### src/rtl/pipe_hazard_ctrl_pkg.sv
// Shared types and constants for the 5-stage pipeline hazard controller.
package pipe_ctrl_pkg;

    localparam logic [1:0] FWD_RF   = 2'b00;
    localparam logic [1:0] FWD_EALU = 2'b01;
    localparam logic [1:0] FWD_MALU = 2'b10;
    localparam logic [1:0] FWD_MMO  = 2'b11;

    // Wide enough for the largest legal memory timeout.
    localparam int WCNT_W = 16;

    typedef enum logic [1:0] {
        RUN   = 2'd0,
        MWAIT = 2'd1,
        FAULT = 2'd2
    } state_e;

endpackage

### src/rtl/pipe_hazard_ctrl_if.sv
// Pipeline-side view of the hazard controller: hazard inputs and stage controls.
interface pipe_hazard_ctrl_if #(
    parameter int CNT_W = 32
);
    logic [4:0]       id_rs;
    logic [4:0]       id_rt;
    logic             id_use_rs;
    logic             id_use_rt;
    logic             id_branch_taken;
    logic             ewreg;
    logic             em2reg;
    logic [4:0]       ern;
    logic             mwreg;
    logic             mm2reg;
    logic [4:0]       mrn;
    logic             m_memreq;
    logic             m_memack;
    logic [1:0]       fwda;
    logic [1:0]       fwdb;
    logic             pc_we;
    logic             ifid_we;
    logic             ifid_flush;
    logic             idex_bubble;
    logic             exmem_we;
    logic             memwb_bubble;
    logic             mem_fault;
    logic [CNT_W-1:0] stall_cycles;

    modport master (
        output id_rs, id_rt, id_use_rs, id_use_rt, id_branch_taken,
               ewreg, em2reg, ern, mwreg, mm2reg, mrn, m_memreq, m_memack,
        input  fwda, fwdb, pc_we, ifid_we, ifid_flush, idex_bubble,
               exmem_we, memwb_bubble, mem_fault, stall_cycles
    );

    modport slave (
        input  id_rs, id_rt, id_use_rs, id_use_rt, id_branch_taken,
               ewreg, em2reg, ern, mwreg, mm2reg, mrn, m_memreq, m_memack,
        output fwda, fwdb, pc_we, ifid_we, ifid_flush, idex_bubble,
               exmem_we, memwb_bubble, mem_fault, stall_cycles
    );

endinterface

### src/rtl/pipe_hazard_ctrl_fwd.sv
// Single-operand forwarding select for the ID stage; EX results beat MEM results.
module pipe_fwd_unit
    import pipe_ctrl_pkg::*;
(
    input  logic       use_src,
    input  logic [4:0] src,
    input  logic       ewreg,
    input  logic       em2reg,
    input  logic [4:0] ern,
    input  logic       mwreg,
    input  logic       mm2reg,
    input  logic [4:0] mrn,
    output logic [1:0] sel
);

    // An EX-stage load never forwards here: its data is not ready, the load-use stall handles it.
    always_comb begin
        // NOTE: assigning a default first keeps every path driven, so no latch is inferred.
        sel = FWD_RF;
        if (use_src) begin
            if (ewreg && (ern != 5'd0) && (ern == src) && !em2reg) begin
                sel = FWD_EALU;
            end else if (mwreg && (mrn != 5'd0) && (mrn == src)) begin
                sel = mm2reg ? FWD_MMO : FWD_MALU;
            end
        end
    end

endmodule

### src/rtl/pipe_hazard_ctrl.sv
// Pipeline controller: forwarding selects, load-use/branch/memory-wait stalls, timeout fault.
module pipe_hazard_ctrl
    import pipe_ctrl_pkg::*;
#(
    parameter int MEM_TIMEOUT = 255,
    parameter int CNT_W       = 32
) (
    input  logic              clock,
    input  logic              reset,
    pipe_hazard_ctrl_if.slave bus
);

    state_e              state_q, state_d;
    logic [WCNT_W-1:0]   wcnt_q, wcnt_d;
    logic                mem_fault_q, mem_fault_d;
    logic [CNT_W-1:0]    stall_cycles_q, stall_cycles_d;

    logic                mstall;
    logic                mem_done;
    logic                luh;
    logic [1:0]          fwda_raw, fwdb_raw;

    pipe_fwd_unit u_fwd_rs (
        .use_src (bus.id_use_rs),
        .src     (bus.id_rs),
        .ewreg   (bus.ewreg),
        .em2reg  (bus.em2reg),
        .ern     (bus.ern),
        .mwreg   (bus.mwreg),
        .mm2reg  (bus.mm2reg),
        .mrn     (bus.mrn),
        .sel     (fwda_raw)
    );

    pipe_fwd_unit u_fwd_rt (
        .use_src (bus.id_use_rt),
        .src     (bus.id_rt),
        .ewreg   (bus.ewreg),
        .em2reg  (bus.em2reg),
        .ern     (bus.ern),
        .mwreg   (bus.mwreg),
        .mm2reg  (bus.mm2reg),
        .mrn     (bus.mrn),
        .sel     (fwdb_raw)
    );

    assign luh = bus.ewreg && bus.em2reg && (bus.ern != 5'd0) &&
                 ((bus.id_use_rs && (bus.ern == bus.id_rs)) ||
                  (bus.id_use_rt && (bus.ern == bus.id_rt)));

    // A withdrawn request in MWAIT ends the wait just like an ack.
    assign mem_done = bus.m_memack || !bus.m_memreq;

    always_comb begin
        state_d = state_q;
        wcnt_d  = wcnt_q;
        mstall  = 1'b0;
        unique case (state_q)
            RUN: begin
                if (bus.m_memreq && !bus.m_memack) begin
                    mstall  = 1'b1;
                    state_d = MWAIT;
                    wcnt_d  = WCNT_W'(1);
                end
            end
            MWAIT: begin
                if (mem_done) begin
                    state_d = RUN;
                    wcnt_d  = '0;
                end else if (wcnt_q == WCNT_W'(MEM_TIMEOUT)) begin
                    state_d = FAULT;
                    mstall  = 1'b1;
                end else begin
                    wcnt_d  = wcnt_q + 1'b1;
                    mstall  = 1'b1;
                end
            end
            FAULT:   mstall  = 1'b1;
            default: state_d = RUN;
        endcase
        mem_fault_d = mem_fault_q || (state_d == FAULT);
    end

    // ID/EX has no separate hold: it follows exmem_we, so a memory stall freezes it without a bubble.
    always_comb begin
        bus.pc_we        = 1'b1;
        bus.ifid_we      = 1'b1;
        bus.ifid_flush   = 1'b0;
        bus.idex_bubble  = 1'b0;
        bus.exmem_we     = 1'b1;
        bus.memwb_bubble = 1'b0;
        if (reset) begin
            bus.pc_we        = 1'b0;
            bus.ifid_we      = 1'b0;
            bus.exmem_we     = 1'b0;
            bus.idex_bubble  = 1'b1;
            bus.memwb_bubble = 1'b1;
        end else if (mstall) begin
            bus.pc_we        = 1'b0;
            bus.ifid_we      = 1'b0;
            bus.exmem_we     = 1'b0;
            bus.memwb_bubble = 1'b1;
        end else if (luh) begin
            bus.pc_we        = 1'b0;
            bus.ifid_we      = 1'b0;
            bus.idex_bubble  = 1'b1;
        end else if (bus.id_branch_taken) begin
            bus.ifid_flush   = 1'b1;
        end
    end

    assign bus.fwda = reset ? FWD_RF : fwda_raw;
    assign bus.fwdb = reset ? FWD_RF : fwdb_raw;

    always_comb begin
        stall_cycles_d = stall_cycles_q;
        if (!reset && !bus.pc_we && (stall_cycles_q != {CNT_W{1'b1}})) begin
            stall_cycles_d = stall_cycles_q + 1'b1;
        end
    end

    // NOTE: sequential state uses non-blocking assignments so all flops update together at the edge.
    always_ff @(posedge clock) begin
        if (reset) begin
            state_q        <= RUN;
            wcnt_q         <= '0;
            mem_fault_q    <= 1'b0;
            stall_cycles_q <= '0;
        end else begin
            state_q        <= state_d;
            wcnt_q         <= wcnt_d;
            mem_fault_q    <= mem_fault_d;
            stall_cycles_q <= stall_cycles_d;
        end
    end

    assign bus.mem_fault    = mem_fault_q;
    assign bus.stall_cycles = stall_cycles_q;

endmodule

### src/flat_wrapper.sv
// flat-port wrapper written by rule: the top's interface ports become plain ports
module pipe_hazard_ctrl_flat import pipe_ctrl_pkg::*;
#(
    parameter int MEM_TIMEOUT = 255,
    parameter int CNT_W       = 32
)
  (clock, reset, bus_id_rs, bus_id_rt, bus_id_use_rs, bus_id_use_rt, bus_id_branch_taken, bus_ewreg, bus_em2reg, bus_ern, bus_mwreg, bus_mm2reg, bus_mrn, bus_m_memreq, bus_m_memack, bus_fwda, bus_fwdb, bus_pc_we, bus_ifid_we, bus_ifid_flush, bus_idex_bubble, bus_exmem_we, bus_memwb_bubble, bus_mem_fault, bus_stall_cycles);
  pipe_hazard_ctrl_if #(.CNT_W(CNT_W)) bus_i ();
  input  logic clock;
  input  logic reset;
  input wire logic [$bits(bus_i.id_rs)-1:0] bus_id_rs;
  input wire logic [$bits(bus_i.id_rt)-1:0] bus_id_rt;
  input wire logic [$bits(bus_i.id_use_rs)-1:0] bus_id_use_rs;
  input wire logic [$bits(bus_i.id_use_rt)-1:0] bus_id_use_rt;
  input wire logic [$bits(bus_i.id_branch_taken)-1:0] bus_id_branch_taken;
  input wire logic [$bits(bus_i.ewreg)-1:0] bus_ewreg;
  input wire logic [$bits(bus_i.em2reg)-1:0] bus_em2reg;
  input wire logic [$bits(bus_i.ern)-1:0] bus_ern;
  input wire logic [$bits(bus_i.mwreg)-1:0] bus_mwreg;
  input wire logic [$bits(bus_i.mm2reg)-1:0] bus_mm2reg;
  input wire logic [$bits(bus_i.mrn)-1:0] bus_mrn;
  input wire logic [$bits(bus_i.m_memreq)-1:0] bus_m_memreq;
  input wire logic [$bits(bus_i.m_memack)-1:0] bus_m_memack;
  output wire logic [$bits(bus_i.fwda)-1:0] bus_fwda;
  output wire logic [$bits(bus_i.fwdb)-1:0] bus_fwdb;
  output wire logic [$bits(bus_i.pc_we)-1:0] bus_pc_we;
  output wire logic [$bits(bus_i.ifid_we)-1:0] bus_ifid_we;
  output wire logic [$bits(bus_i.ifid_flush)-1:0] bus_ifid_flush;
  output wire logic [$bits(bus_i.idex_bubble)-1:0] bus_idex_bubble;
  output wire logic [$bits(bus_i.exmem_we)-1:0] bus_exmem_we;
  output wire logic [$bits(bus_i.memwb_bubble)-1:0] bus_memwb_bubble;
  output wire logic [$bits(bus_i.mem_fault)-1:0] bus_mem_fault;
  output wire logic [$bits(bus_i.stall_cycles)-1:0] bus_stall_cycles;
  assign bus_i.id_rs = bus_id_rs;
  assign bus_i.id_rt = bus_id_rt;
  assign bus_i.id_use_rs = bus_id_use_rs;
  assign bus_i.id_use_rt = bus_id_use_rt;
  assign bus_i.id_branch_taken = bus_id_branch_taken;
  assign bus_i.ewreg = bus_ewreg;
  assign bus_i.em2reg = bus_em2reg;
  assign bus_i.ern = bus_ern;
  assign bus_i.mwreg = bus_mwreg;
  assign bus_i.mm2reg = bus_mm2reg;
  assign bus_i.mrn = bus_mrn;
  assign bus_i.m_memreq = bus_m_memreq;
  assign bus_i.m_memack = bus_m_memack;
  assign bus_fwda = bus_i.fwda;
  assign bus_fwdb = bus_i.fwdb;
  assign bus_pc_we = bus_i.pc_we;
  assign bus_ifid_we = bus_i.ifid_we;
  assign bus_ifid_flush = bus_i.ifid_flush;
  assign bus_idex_bubble = bus_i.idex_bubble;
  assign bus_exmem_we = bus_i.exmem_we;
  assign bus_memwb_bubble = bus_i.memwb_bubble;
  assign bus_mem_fault = bus_i.mem_fault;
  assign bus_stall_cycles = bus_i.stall_cycles;
  pipe_hazard_ctrl #(.MEM_TIMEOUT(MEM_TIMEOUT), .CNT_W(CNT_W)) u_core (.clock(clock), .reset(reset), .bus(bus_i));
endmodule
### config.mk
export PLATFORM = asap7
export DESIGN_NAME = pipe_hazard_ctrl_flat
export DESIGN_NICKNAME = d
export VERILOG_FILES = /design/src/rtl/pipe_hazard_ctrl_pkg.sv /design/src/rtl/pipe_hazard_ctrl_if.sv /design/src/rtl/pipe_hazard_ctrl_fwd.sv /design/src/rtl/pipe_hazard_ctrl.sv /design/src/flat_wrapper.sv
export SDC_FILE = /design/constraint.sdc
export NUM_CORES = 1
export LEC_CHECK = 0
export BUFFER_PORTS_ARGS = -buffer_cell BUFx2_ASAP7_75t_R
export CAP_MARGIN = 20
export CORE_MARGIN = 2
export CORE_UTILIZATION = 43
export CORNER = TC
export CTS_CLUSTER_DIAMETER = 50
export DETAILED_ROUTE_END_ITERATION = 16
export PLACE_DENSITY_LB_ADDON = 0.3
export SLEW_MARGIN = 40
export SYNTH_ARGS = -nofsm -noshare
export SYNTH_HDL_FRONTEND = slang
export SYNTH_HIERARCHICAL = 1
export SYNTH_MINIMUM_KEEP_SIZE = 0
export SYNTH_SLANG_ARGS = --single-unit
export TNS_END_PERCENT = 20
### constraint.sdc
# times in ps, capacitances in fF
create_clock -name clock -period 348 [get_ports clock]
set_clock_uncertainty 5 [all_clocks]
set_input_delay 17.4 -clock clock [delete_from_list [all_inputs] [get_ports clock]]
set_output_delay 17.4 -clock clock [all_outputs]
set_load 5 [all_outputs]
==> results, run 1 <==
- The kind of launch point of the worst setup path is a flop.
- The maximum number of pins on one net before global-route repair is 41.
- The number of vias after detailed routing is 4217.
- The path depth of the worst reg2reg path is 7.
- The cell family contributing the most delay on the critical path is simple AND/OR/NAND/NOR gates.
- The end of the worst register-to-register path is u_core/bus.stall_cycles[27].
- Based on the critical path, the design can be clocked at up to 3030 MHz.
- Summed over all cells, the static leakage comes to 59.9 nW.
- The number of nets with antenna violations after routing is 0.
- VDD sags by at most 4.53 mV.
- The startpoint identified for the worst register-to-register timing path is u_core/bus.stall_cycles[1].
- The clock slew at the register clock pins of the worst setup and hold paths is 29 ps.
- TritonCTS built the clock tree.
- The final net count is 548.
- The routed wirelength normalized by instance count is 2.02 µm.
- Buffers placed on the I/O ports in this run total 73.
- The number of cell rows is 40.
- After detailed routing, the number of vias per cell comes to 7.05.
- Summed over all layers, the global routing overflow is 0.
- The aggregate routed wire length is 1210 µm.
- The clock root buffer master is BUFx4_ASAP7_75t_R.
- The HPWL after detailed placement is 926 µm.
- The worst-path maximum fanout is 14.
- The worst path uses 95.0% of the clock period.
- The number of cells produced by synthesis is 424.
- Setup repair after global routing left no endpoint under its margin.
- The number of slew-limit violations in the final report is 0.
- At the worst endpoint, the required time is 401 ps.
- The largest single stage delay on the critical path is 64 ps.
- The type of the most critical hold path is in2reg.
- The critical path is of the reg2reg type.
- The sequential area share after synthesis is 28.3%.
- The via count of the first global-routing pass is 3856.
- The most critical setup path has its endpoint at u_core/bus.stall_cycles[27].
- The post-synthesis instance area is 52.6 µm².
- The synthesized netlist contains 35 unique library cells.
- The repair_antennas step left the layout with diodes totalling 0.
- STA classifies the critical path endpoint as a flop.
- The final count of hold timing violations is 0.
- The count of routing violations after the opening detailed-route iteration is 132.
- The buffer levels on the longest clock path is 2.
- The number of buffers and inverters on the critical path is 1.
- The number of sinks handled by clock tree synthesis is 51.
- The overall power after layout is 366 µW.
- The post-synthesis net count is 455.
- For flop-to-flop paths, the worst setup slack is 18 ps.
- The number of synthesized register bits is 51.
- The share of layout cells above drive strength 1 is 42.1%.
- The synthesis-to-layout area growth is 20.4%.
- The signal arrival time at the worst endpoint is 383 ps.
- For the finished layout, the period the worst path requires is 330 ps.
- At the pin with the least slew margin, the transition time is 90.0 ps.
- The floorplan step defined a core boundary enclosing 118 µm².
- The critical path starts at u_core/bus.stall_cycles[1].
- The critical path crosses 7 cells after its start point.
- The number of levels the H-tree was split into is 2.
- The final hold slack is 4.49 ps.
- Measured along the y axis, the die boundary spans 15.1 µm.
- A synthesized cell averages 0.124 µm².
- The area of the die is 227 µm².
- Among all stages on the critical path, the largest delay is contributed by DFFHQNx1_ASAP7_75t_R.
- The placer congestion estimate is 0.573.
- The total negative setup slack is 0 ps.
- For this run, design rule violations remaining after detail routing come to 0.
- The worst slew margin relative to its limit is 71.9%.
- Max-cap violations in this run came to 0.
- The x dimension of the die is 15.1 µm.
- The first detailed-routing pass took 4 iterations.
- The total setup violations reported at the end of the flow is 0.
- The count of synthesis-stage warnings from yosys is 35.
- The run finished with clean final reports.
- The number of I/O pins is 74.
- The first global-routing pass estimated 1900 µm of wire.
- The number of buffers created by CTS is 5.
- The initial utilization of the core area, before any placement, comes to 44.4%.
- In the global route stage, overall resource usage came out at 6.23%.
- The critical path goes through OR5x1, OR3x2, OR3x1, BUFx6f, AND2x4, AND5x1, OA21x2.
- The latest clock arrival within the worst-skew pair is 59 ps.
- The total power per unit cell area is 5790 mW/mm².
sequential cells by signal, indices dropped and copies added, names as in the netlist:
signal,count
u_core/bus.mem_fault,1
u_core/bus.stall_cycles,32
u_core/wcnt_q,16
u_core/state_q,2
power breakdown:
part | leakage (nW) | switching, mW | internal, mW
clock | 1.69 | 0.0562 | 0.0695
combinational | 47.0 | 0.0351 | 0.0308
sequential | 11.2 | 0.000949 | 0.174
total | 59.9 | 0.0922 | 0.274
through the flow:
stage               area [µm²]  cells  util, %  worst slack (ps)
global placement          61.0    579     51.5              27.6
global route              63.3    598     53.5              5.20
floorplan                 52.7    424        -              8.49
finish                    63.3    598     53.5              17.6
CTS                       62.9    594     53.1              2.56
detailed placement        61.0    579     51.5              24.9
Yosys cell counts:
library cell | number | area share, %
AND2x2_ASAP7_75t_R | 19 | 3.2
AND2x4_ASAP7_75t_R | 1 | 0.28
AND3x1_ASAP7_75t_R | 31 | 5.2
AND4x1_ASAP7_75t_R | 14 | 2.7
AND5x1_ASAP7_75t_R | 7 | 1.6
AO21x1_ASAP7_75t_R | 15 | 2.5
AO21x2_ASAP7_75t_R | 3 | 0.58
AO31x2_ASAP7_75t_R | 14 | 6.2
AO32x1_ASAP7_75t_R | 1 | 0.22
AOI211x1_ASAP7_75t_R | 2 | 0.67
AOI21x1_ASAP7_75t_R | 4 | 0.89
AOI221x1_ASAP7_75t_R | 1 | 0.39
BUFx2_ASAP7_75t_R | 15 | 2.1
BUFx3_ASAP7_75t_R | 6 | 1.0
DFFHQNx1_ASAP7_75t_R | 51 | 28
INVx1_ASAP7_75t_R | 58 | 4.8
INVx2_ASAP7_75t_R | 2 | 0.22
NAND2x1_ASAP7_75t_R | 14 | 2.3
NAND3x1_ASAP7_75t_R | 2 | 0.61
NOR2x1_ASAP7_75t_R | 13 | 2.2
NOR3x1_ASAP7_75t_R | 4 | 1.2
OA211x2_ASAP7_75t_R | 12 | 2.7
OA21x2_ASAP7_75t_R | 10 | 1.9
OA22x2_ASAP7_75t_R | 1 | 0.28
OA31x2_ASAP7_75t_R | 3 | 1.2
OAI21x1_ASAP7_75t_R | 9 | 2.0
OR2x2_ASAP7_75t_R | 12 | 2.0
OR2x6_ASAP7_75t_R | 1 | 0.33
OR3x1_ASAP7_75t_R | 27 | 4.5
OR3x2_ASAP7_75t_R | 1 | 0.19
OR4x1_ASAP7_75t_R | 26 | 5.0
OR5x1_ASAP7_75t_R | 14 | 3.1
XNOR2x1_ASAP7_75t_R | 8 | 2.7
XNOR2x2_ASAP7_75t_R | 20 | 6.1
XOR2x2_ASAP7_75t_R | 3 | 0.91
cell usage in the layout (no fill, tap or decap), types with 2 or more instances in the layout:
master	count
AND2x4_ASAP7_75t_R	2
AND5x1_ASAP7_75t_R	7
BUFx6f_ASAP7_75t_R	3
OA21x2_ASAP7_75t_R	10
NOR2x1_ASAP7_75t_R	13
AND3x1_ASAP7_75t_R	31
OA31x2_ASAP7_75t_R	3
XOR2x2_ASAP7_75t_R	3
AO31x2_ASAP7_75t_R	14
AND2x2_ASAP7_75t_R	18
OR3x1_ASAP7_75t_R	27
OAI21x1_ASAP7_75t_R	9
OR2x2_ASAP7_75t_R	12
OR5x1_ASAP7_75t_R	14
XNOR2x1_ASAP7_75t_R	8
XNOR2x2_ASAP7_75t_R	20
INVx2_ASAP7_75t_R	2
AND4x1_ASAP7_75t_R	14
NOR3x1_ASAP7_75t_R	4
NAND2x1_ASAP7_75t_R	14
AO21x2_ASAP7_75t_R	3
AOI211x1_ASAP7_75t_R	2
AOI21x1_ASAP7_75t_R	4
AO21x1_ASAP7_75t_R	15
BUFx4_ASAP7_75t_R	6
OR4x1_ASAP7_75t_R	26
BUFx3_ASAP7_75t_R	26
INVx1_ASAP7_75t_R	58
OA211x2_ASAP7_75t_R	12
DFFHQNx1_ASAP7_75t_R	51
BUFx2_ASAP7_75t_R	77
kinds of logic (layout without fill, tap and decap cells):
group	Yosys count	in the layout	synth area share, %
xor+xnor	31	31	9.68
compound gates	75	75	19.6
simple gates	186	186	34.3
flops	51	51	28.3
buf+inv	81	175	8.12
layout make-up:
type	count	area [µm²]
clock buffers	8	1.22
fillers	636	55.1
inverters	60	2.65
multi-input cells	292	33.6
flip-flops and latches	51	14.9
well taps	80	2.33
repair buffers	107	8.62
worst min-delay path, stage by stage:
cell and delay (ps):
BUFx2_ASAP7_75t_R 16, INVx1_ASAP7_75t_R 10, AND2x2_ASAP7_75t_R 24, AND4x1_ASAP7_75t_R 17
per-layer routing:
layer / vias up / share of wire, % / track usage, % / routed length (µm)
M7: - / 0 / 0 / 0
M6: 0 / 0 / 0 / 0
M5: 0 / 1.9 / 1.60 / 23
M4: 23 / 12 / 3.26 / 142
M3: 259 / 47 / 12.0 / 566
M2: 2251 / 39 / 13.5 / 475
M1: 1684 / - / - / -
worst min path at each step:
stage / startpoint / to / cells past startpoint
6_report: bus_m_memack / u_core/state_q[0] / 4
5_1_grt: bus_m_memack / u_core/state_q[0] / 4
4_1_cts: bus_m_memack / u_core/state_q[0] / 4
3_3_place_gp: u_core/bus.mem_fault / u_core/bus.mem_fault / 1
3_5_place_dp: u_core/bus.mem_fault / u_core/bus.mem_fault / 1
2_1_floorplan: bus_m_memreq / u_core/wcnt_q[0] / 3
repair_timing:
item | CTS | global route
hold endpoints to repair | 4 | 0
setup buffers | 3 | 3
cloned | 0 | 1
gates resized for setup | 2 | 2
endpoints found under the setup margin | 3 | 1
pin swaps | 2 | 3
hold buffers | 4 | 0
Note: power is estimated with default switching activity, not from simulation.
==> inputs of run 2 (changes only) <==
--- a/config.mk
+++ b/config.mk
@@ -5,12 +5,14 @@
 export SDC_FILE = /design/constraint.sdc
 export NUM_CORES = 1
 export LEC_CHECK = 0
+export ABC_AREA = 1
 export BUFFER_PORTS_ARGS = -buffer_cell BUFx2_ASAP7_75t_R
 export CAP_MARGIN = 20
 export CORE_MARGIN = 2
 export CORE_UTILIZATION = 43
 export CORNER = TC
 export CTS_CLUSTER_DIAMETER = 50
+export CTS_CLUSTER_SIZE = 16
 export DETAILED_ROUTE_END_ITERATION = 16
 export PLACE_DENSITY_LB_ADDON = 0.3
 export SLEW_MARGIN = 40
==> results, run 2 <==
- The worst hold path belongs to the class in2reg.
- The post-route M2 wirelength is 541 µm.
- The uppermost signal routing layer after detailed routing is M5.
- The number of slew-limit violations in the final report was 0.
- Power spread over the standard cell area amounts to 5240 mW/mm².
- Clock-pin slew was measured on the worst setup and hold paths at 28 ps.
- The tree built by TritonCTS fans out to 51 sinks.
- The post-route DRC violation count is 0.
- The count of routing violations after the opening detailed-route iteration is 48.
- The post-synthesis net count is 597.
- Detailed routing placed a total of 79 µm of wire on M4.
- The sequential area share after synthesis is 21.9%.
- The critical hold path startpoint is reset.
- The aggregate routed wire length is 1340 µm.
- For this run, the number of Yosys warnings is 35.
- The worst-case IR drop observed on VDD is 2.03 mV.
- The time the worst path needs with I/O delays and setup is 331 ps.
- The predominant post-synthesis flop cell is DFFHQNx1_ASAP7_75t_R.
- Counting cells, the worst reg-to-reg path comes to 9.
- In this run the clock root is driven by a BUFx4_ASAP7_75t_R.
- The setup slack of the worst register-to-register path is 18 ps.
- For the worst setup path, the data required time is 326 ps.
- The final count of hold timing violations is 0.
- The run finished with clean final reports.
- The endpoint identified for the worst register-to-register timing path is u_core/bus.stall_cycles[0].
- The number of cells produced by synthesis is 566.
- The leakage dissipation is 64.6 nW.
- STA classifies the critical path endpoint as a primary output.
- Setup repair after global routing left no endpoint under its margin.
- Counting instances, the worst hold path has a depth of 3.
- The post-route cell area is 76.6 µm².
- The number of distinct library cells after synthesis is 33.
- The estimated wirelength of the detail-placed design is 1100 µm.
- The mean post-synth cell area is 0.120 µm².
- Row generation in the floorplan step produced 45 rows.
- The area share of xor/xnor cells in the synthesized design is 11.5%.
- Summing the areas of all fa, ha and maj instances in the mapped netlist gives 0% of the synthesized area.
- Using the TritonRoute via totals, the vias-per-cell ratio works out to 6.36.
- The startpoint identified for the worst register-to-register timing path is u_core/bus.stall_cycles[1].
- The count of fill cells added during filler insertion is 814.
- The share of the core filled with cells is 50.5%.
- The commonest non-fill, non-tap cell in the layout is INVx1_ASAP7_75t_R.
- In the post-synthesis netlist, the biggest area contributors are DFFHQNx1_ASAP7_75t_R 22%, NOR2x1_ASAP7_75t_R 9.5%, AOI21x1_ASAP7_75t_R 8.2%, XOR2x2_ASAP7_75t_R 7.1%, OAI21x1_ASAP7_75t_R 7.0%.
- For this configuration, the core starts out at a cell density of 44.8%.
- Data on the critical path arrives at its endpoint at 308 ps.
- The top cell types in the final layout, fill and taps aside, are 85 x INVx1_ASAP7_75t_R, 74 x NOR2x1_ASAP7_75t_R, 73 x BUFx2_ASAP7_75t_R.
- The area of the die is 274 µm².
- The buffer levels on the longest clock path is 2.
- The routed layout has 4672 vias.
- In this run the remaining antenna-violating nets after routing total 0.
- The synthesis-to-layout area growth is 12.8%.
- The first global-routing pass estimated 2190 µm of wire.
- At the pin with the least slew margin, the transition time is 134 ps.
- The core region is 152 µm².
- Of the available clock period, the critical path in the final layout requires 95.0%.
- The height of the die is 16.6 µm.
- In the final timing run, aggregate negative setup slack is 0 ps.
- The post-synthesis instance area is 67.9 µm².
- Of the post-synthesis cell area, the dominant cell type holds 21.9%.
- The number of hold buffers added after CTS was 0.
- The register with the most flip-flops in the layout has 32 of them.
- The post-synthesis async set-or-reset flop share is 0%.
- The number of antenna diodes is 0.
- Along the worst path, the maximum fanout reaches 4.
- The critical path is of the reg2out type.
- Setup violations remaining at the end of the flow were counted as 0.
- TritonCTS built the clock tree.
- The worst setup path is launched from a flop.
- The x dimension of the die is 16.6 µm.
- The count of buffers inserted at the top-level ports is 73.
- Once placement completed, the tool counted placed cells totaling 726.
- Once placement finished, the instance area stood at 75.3 µm².
- In the synthesized netlist, the cells that appear most often are 85 x INVx1_ASAP7_75t_R, 74 x NOR2x1_ASAP7_75t_R, 51 x DFFHQNx1_ASAP7_75t_R.
- The total length of routed M3 wires is 658 µm.
- INVx1_ASAP7_75t_R is the most common cell in the netlist.
- Dividing the detail-routed wire length by the instance count gives 1.83 µm.
- The synthesized netlist devotes 37.7% of its cell area to simple gates.
- For hold timing, the worst endpoint is u_core/wcnt_q[0].
- The latest clock arrival within the worst-skew pair is 61 ps.
- Summed over all layers, the global routing overflow is 0.
- The number of buffers created by CTS is 5.
- The maximum number of pins on one net before global-route repair is 33.
- After synthesis, the largest family of logic cells by area is simple AND/OR/NAND/NOR gates.
- The first detailed-routing pass took 5 iterations.
- The post-route netlist has 33.3% of its cells at a drive strength greater than 1.
- The synthesized design contains 51 register bits.
- The H-tree generated during clock tree synthesis spans 2 levels.
- The congestion estimate from routability-driven global placement came to 0.577.
- The via count of the first global-routing pass was 4557.
- The count of maximum capacitance violations is 0.
- In this run the tightest slew margin relative to its limit is 58.1%.
- The cell type contributing the most total cell area after synthesis is DFFHQNx1_ASAP7_75t_R.
- The final layout contains 676 nets.
- Based on the critical path, the design can be clocked at up to 3030 MHz.
- Excluding fillers, the count of instances in the completed layout stands at 735.
- Summing the areas of all compound-gate instances in the mapped netlist gives 19.9% of the synthesized area.
- 74 I/O pins were placed.
- Across every metal layer, demand over resource in global routing totals 5.93%.
run 2: changes by cell type after synthesis, moves of 12 or more:
cell,before,now
AND3x1_ASAP7_75t_R,31,15
AO31x2_ASAP7_75t_R,14,0
AOI21x1_ASAP7_75t_R,4,48
INVx1_ASAP7_75t_R,58,85
NAND2x1_ASAP7_75t_R,14,46
NAND2x2_ASAP7_75t_R,0,26
NOR2x1_ASAP7_75t_R,13,74
OA211x2_ASAP7_75t_R,12,0
OAI21x1_ASAP7_75t_R,9,41
OR3x1_ASAP7_75t_R,27,8
OR4x1_ASAP7_75t_R,26,1
OR5x1_ASAP7_75t_R,14,0
XOR2x2_ASAP7_75t_R,3,30
run 2: kinds of logic (layout without fill, tap and decap cells):
group | count (synthesis) | count (layout)
simple gates | 238 | 238
compound gates | 119 | 119
buf+inv | 110 | 189
flops | 51 | 51
xor+xnor | 48 | 48
run 2: area by class of cell:
type / instances / area [µm²] / share of cell area (%)
Multi-Input combinational cell: 405 / 47.0 / 61.4
Sequential cell: 51 / 14.9 / 19.4
Timing Repair Buffer: 87 / 6.72 / 8.77
Inverter: 95 / 4.33 / 5.65
Tap cell: 90 / 2.62 / 3.43
Clock buffer: 6 / 0.948 / 1.24
Clock inverter: 1 / 0.0729 / 0.0952
run 2: how the worst max path moves through the flow:
stage	slack, ps	end	from	cells past startpoint
floorplan	12	u_core/bus.stall_cycles[22]	u_core/bus.stall_cycles[0]	9
finish	17	bus_ifid_flush	u_core/state_q[1]	8
detailed placement	19	u_core/bus.stall_cycles[0]	u_core/bus.stall_cycles[1]	9
global placement	23	u_core/bus.stall_cycles[4]	u_core/bus.stall_cycles[1]	9
CTS	16	bus_ifid_flush	u_core/state_q[1]	8
global route	1	u_core/bus.stall_cycles[2]	u_core/bus.stall_cycles[1]	9
run 2: what timing repair did:
| action | in CTS | in global routing |
|---|---|---|
| hold endpoints to repair | 0 | 0 |
| setup buffers | 2 | 0 |
| setup endpoints to repair | 1 | 0 |
| resized for setup | 1 | 0 |
run 2: routing by layer:
| layer | up-vias | global-route usage, % |
|---|---|---|
| M6 | 0 | 0 |
| M5 | 0 | 1.90 |
| M3 | 181 | 12.1 |
| M2 | 2511 | 13.1 |
| M4 | 64 | 1.60 |
| M7 | - | 0 |
| M1 | 1916 | - |
run 2: report_power, final:
| part | leakage, nW | internal (mW) | switching [mW] | total [mW] |
|---|---|---|---|---|
| combinational | 51.9 | 0.0393 | 0.0677 | 0.107 |
| sequential | 11.2 | 0.176 | 0.00371 | 0.180 |
| clock | 1.39 | 0.0560 | 0.0586 | 0.115 |
run 2: metrics by stage:
stage | total power, mW | hold slack [ps] | setup slack, ps
floorplan | 0.271 | 46.5 | 12.5
global placement | 0.293 | 49.2 | 23.3
detailed placement | 0.295 | 49.8 | 18.6
CTS | 0.404 | 14.6 | 15.6
global route | 0.413 | 14.8 | 1.27
finish | 0.402 | 13.4 | 17.5
run 2: critical path, stage by stage (launching register included):
cell and delay, ps:
DFFHQNx1_ASAP7_75t_R 67, BUFx3_ASAP7_75t_R 27, NOR2x1_ASAP7_75t_R 15, NOR2x1_ASAP7_75t_R 25, NAND2x2_ASAP7_75t_R 20, AOI21x1_ASAP7_75t_R 23
BUFx6f_ASAP7_75t_R 24, AND2x2_ASAP7_75t_R 19, BUFx2_ASAP7_75t_R 26
==> inputs of run 3 (changes only) <==
--- a/config.mk
+++ b/config.mk
@@ -9,12 +9,13 @@
 export BUFFER_PORTS_ARGS = -buffer_cell BUFx2_ASAP7_75t_R
 export CAP_MARGIN = 20
 export CORE_MARGIN = 2
-export CORE_UTILIZATION = 43
+export CORE_UTILIZATION = 59
 export CORNER = TC
 export CTS_CLUSTER_DIAMETER = 50
 export CTS_CLUSTER_SIZE = 16
 export DETAILED_ROUTE_END_ITERATION = 16
 export PLACE_DENSITY_LB_ADDON = 0.3
+export SKIP_CTS_REPAIR_TIMING = 1
 export SLEW_MARGIN = 40
 export SYNTH_ARGS = -nofsm -noshare
 export SYNTH_HDL_FRONTEND = slang
==> results, run 3 (synthesized netlist as in run 2, its figures left out) <==
- The run finished with clean final reports.
- Net switching is 34.5% of the power.
- The total length of routed M3 wires is 644 µm.
- The clock root buffer master is BUFx4_ASAP7_75t_R.
- The clock passes through at most 2 buffers.
- Walking the worst path, the cells encountered are AND3x4, NOR2x1, NAND2x2, AOI21x1, BUFx6f, AND2x2, BUFx2.
- The worst register-to-register path has a setup slack of 34 ps.
- The endpoint identified for the worst register-to-register timing path is u_core/wcnt_q[9].
- The cell-internal power is 252 µW.
- The global-route wire length before repair is 2140 µm.
- The worst-case IR drop observed on VDD is 2.30 mV.
- The floorplan step defined a die boundary enclosing 217 µm².
- In the final routing, the length of wire on M2 measures 481 µm.
- The worst hold path passes through 4 cells.
- The first-pass iteration count of the detailed router is 4.
- The slew at the pin closest to its max-slew limit is 144 ps.
- The category of the worst setup path capture point is a primary output.
- The number of buffers created by CTS is 5.
- For the worst-skew pair, the clock arrives at the later sink with an insertion delay of 60 ps.
- The post-place instance area is 75.2 µm².
- The via count of the first global-routing pass was 4728.
- The routed wirelength normalized by instance count is 1.74 µm.
- The power spent charging and discharging nets is 133 µW.
- Summing all non-filler instances in the final layout gives an area of 76.9 µm².
- The register with the most flip-flops in the layout has 32 of them.
- The repair_antennas step left the layout with diodes totalling 0.
- The number of vias after detailed routing is 4731.
- The via-per-instance ratio is 6.45.
- Of the cells placed in the final design, the portion with a size suffix greater than 1 is 34.6%.
- The overall routing resource usage is 7.28%.
- The worst slew margin relative to its limit is 54.9%.
- In this run the power density over the cells is 5020 mW/mm².
- The routed design has 1280 µm of wire.
- For this run, the post-layout net count is 686.
- The power share of the combinational group is 28.3%.
- The library cell used most frequently in the layout, excluding fill and tap cells, is INVx1_ASAP7_75t_R.
- The share of total power in the clock network is 25.1%.
- Counting tap cells, the placed design contains a total of 718 instances.
- The number of nets with antenna violations after routing is 0.
- The delay of the slowest critical-path stage is 69 ps.
- The worst-path maximum fanout is 12.
- The setup path with the least slack is of type reg2out.
- The floorplan step defined a core boundary enclosing 112 µm².
- The congestion estimate from routability-driven global placement came to 0.533.
- STA puts the critical path data required time at 326 ps.
- The master of the slowest instance on the critical path is DFFHQNx1_ASAP7_75t_R.
- For this run, design rule violations remaining after detail routing come to 0.
- TritonCTS built the clock tree.
- The number of slew-limit violations in the final report came to 0.
- After legalization and detailed placement, the total HPWL measured 1050 µm.
- Buffers placed on the I/O ports in this run total 73.
- The type of the most critical hold path is in2reg.
- Across the run, the number of max-cap violations was 0.
- The path depth of the worst reg2reg path is 8.
- The total setup violations reported at the end of the flow is 0.
- For the worst setup path, the data arrival time is 306 ps.
- Based on the critical path, the design can be clocked at up to 3050 MHz.
- In the layout the commonest cells are 84 x INVx1_ASAP7_75t_R, 74 x NOR2x1_ASAP7_75t_R, 73 x BUFx2_ASAP7_75t_R.
- Clock-pin slew was measured on the worst setup and hold paths at 30 ps.
- The final global-route overflow total is 0.
- CTS built an H-tree with a depth of 2.
- Setup repair after global routing left no endpoint under its margin.
- The sequential cell fraction of total power is 46.7%.
- The launching point of the worst reg2reg path is u_core/wcnt_q[0].
- The number of cell rows is 39.
- The initial standard-cell utilization of the core is 60.6%.
- The analysis attributes to cell leakage a power of 65.3 nW.
- The non-filler instance count after layout is 734.
- The die is 14.7 µm wide.
- The startpoint identified for the worst hold timing path is reset.
- The worst hold path terminates at u_core/wcnt_q[0].
- From bottom edge to top edge, the die measures 14.7 µm.
- Compared with the post-synthesis result, the final layout area differs by 13.2%.
- Entering global routing, the biggest net connects 31 pins.
- The total M4 wirelength after detailed routing is 107 µm.
- Dividing the final minimum period by the clock period gives 94.3%.
- The number of I/O pins is 74.
- The time the worst path needs with I/O delays and setup is 328 ps.
- In this run, the number of DRC markers left after iteration 0 of detailed routing was 53.
- The kind of launch point of the worst setup path is a flop.
- The number of sinks handled by clock tree synthesis is 51.
- The final count of hold timing violations is 0.
==> run 3: layout make-up <==
class | count | area, µm²
clock buffers | 6 | 0.627
flip-flops and latches | 51 | 14.9
repair buffers | 97 | 7.54
clock inverters | 2 | 0.190
well taps | 78 | 2.27
multi-input cells | 405 | 47.0
inverters | 95 | 4.34
fillers | 634 | 35.1
==> run 3: metrics by stage <==
step / setup slack (ps) / setup TNS (ps) / total power, mW / hold WS, ps / utilization, %
2_1_floorplan: 12.5 / 0 / 0.271 / 46.5 / -
3_3_place_gp: 40.0 / 0 / 0.293 / 49.3 / 67.2
3_5_place_dp: 35.7 / 0 / 0.294 / 49.7 / 67.2
4_1_cts: -5.86 / -5.86 / 0.384 / 12.7 / 67.9
5_1_grt: 6.59 / 0 / 0.396 / 19.6 / 68.6
6_report: 19.7 / 0 / 0.386 / 17.5 / 68.6
==> run 3: power by group through the flow <==
stage | combinational [mW] | sequential (mW) | clock, mW
6_report | 0.109 | 0.180 | 0.0967
5_1_grt | 0.114 | 0.180 | 0.102
3_3_place_gp | 0.105 | 0.188 | 0
3_5_place_dp | 0.107 | 0.188 | 0
2_1_floorplan | 0.0827 | 0.188 | 0
4_1_cts | 0.107 | 0.180 | 0.0971
==> run 3: routing by layer <==
layer | part of all wire (%) | vias to the layer above | global-route usage [%]
M1 | - | 1940 | -
M2 | 38 | 2514 | 15.6
M3 | 50 | 225 | 15.7
M4 | 8.4 | 52 | 2.31
M5 | 3.5 | 0 | 1.48
M6 | 0 | 0 | 0
M7 | 0 | - | 0
==> run 3: worst max-delay path, delay by kind of cell, from the launching register on <==
kind,cells,cell delay (ps)
flops,1,69
simple gates,4,101
compound gates,1,19
buf+inv,2,51
==> run 3: how the worst max path moves through the flow <==
| stage | startpoint | to | slack (ps) | depth (start not counted) |
|---|---|---|---|---|
| 6_report | u_core/state_q[1] | bus_ifid_flush | 20 | 7 |
| 3_5_place_dp | u_core/wcnt_q[0] | u_core/wcnt_q[9] | 36 | 8 |
| 5_1_grt | u_core/state_q[1] | bus_ifid_flush | 7 | 7 |
| 4_1_cts | u_core/state_q[1] | bus_ifid_flush | -6 | 7 |
| 2_1_floorplan | u_core/bus.stall_cycles[0] | u_core/bus.stall_cycles[22] | 12 | 9 |
| 3_3_place_gp | u_core/wcnt_q[0] | u_core/wcnt_q[9] | 40 | 8 |
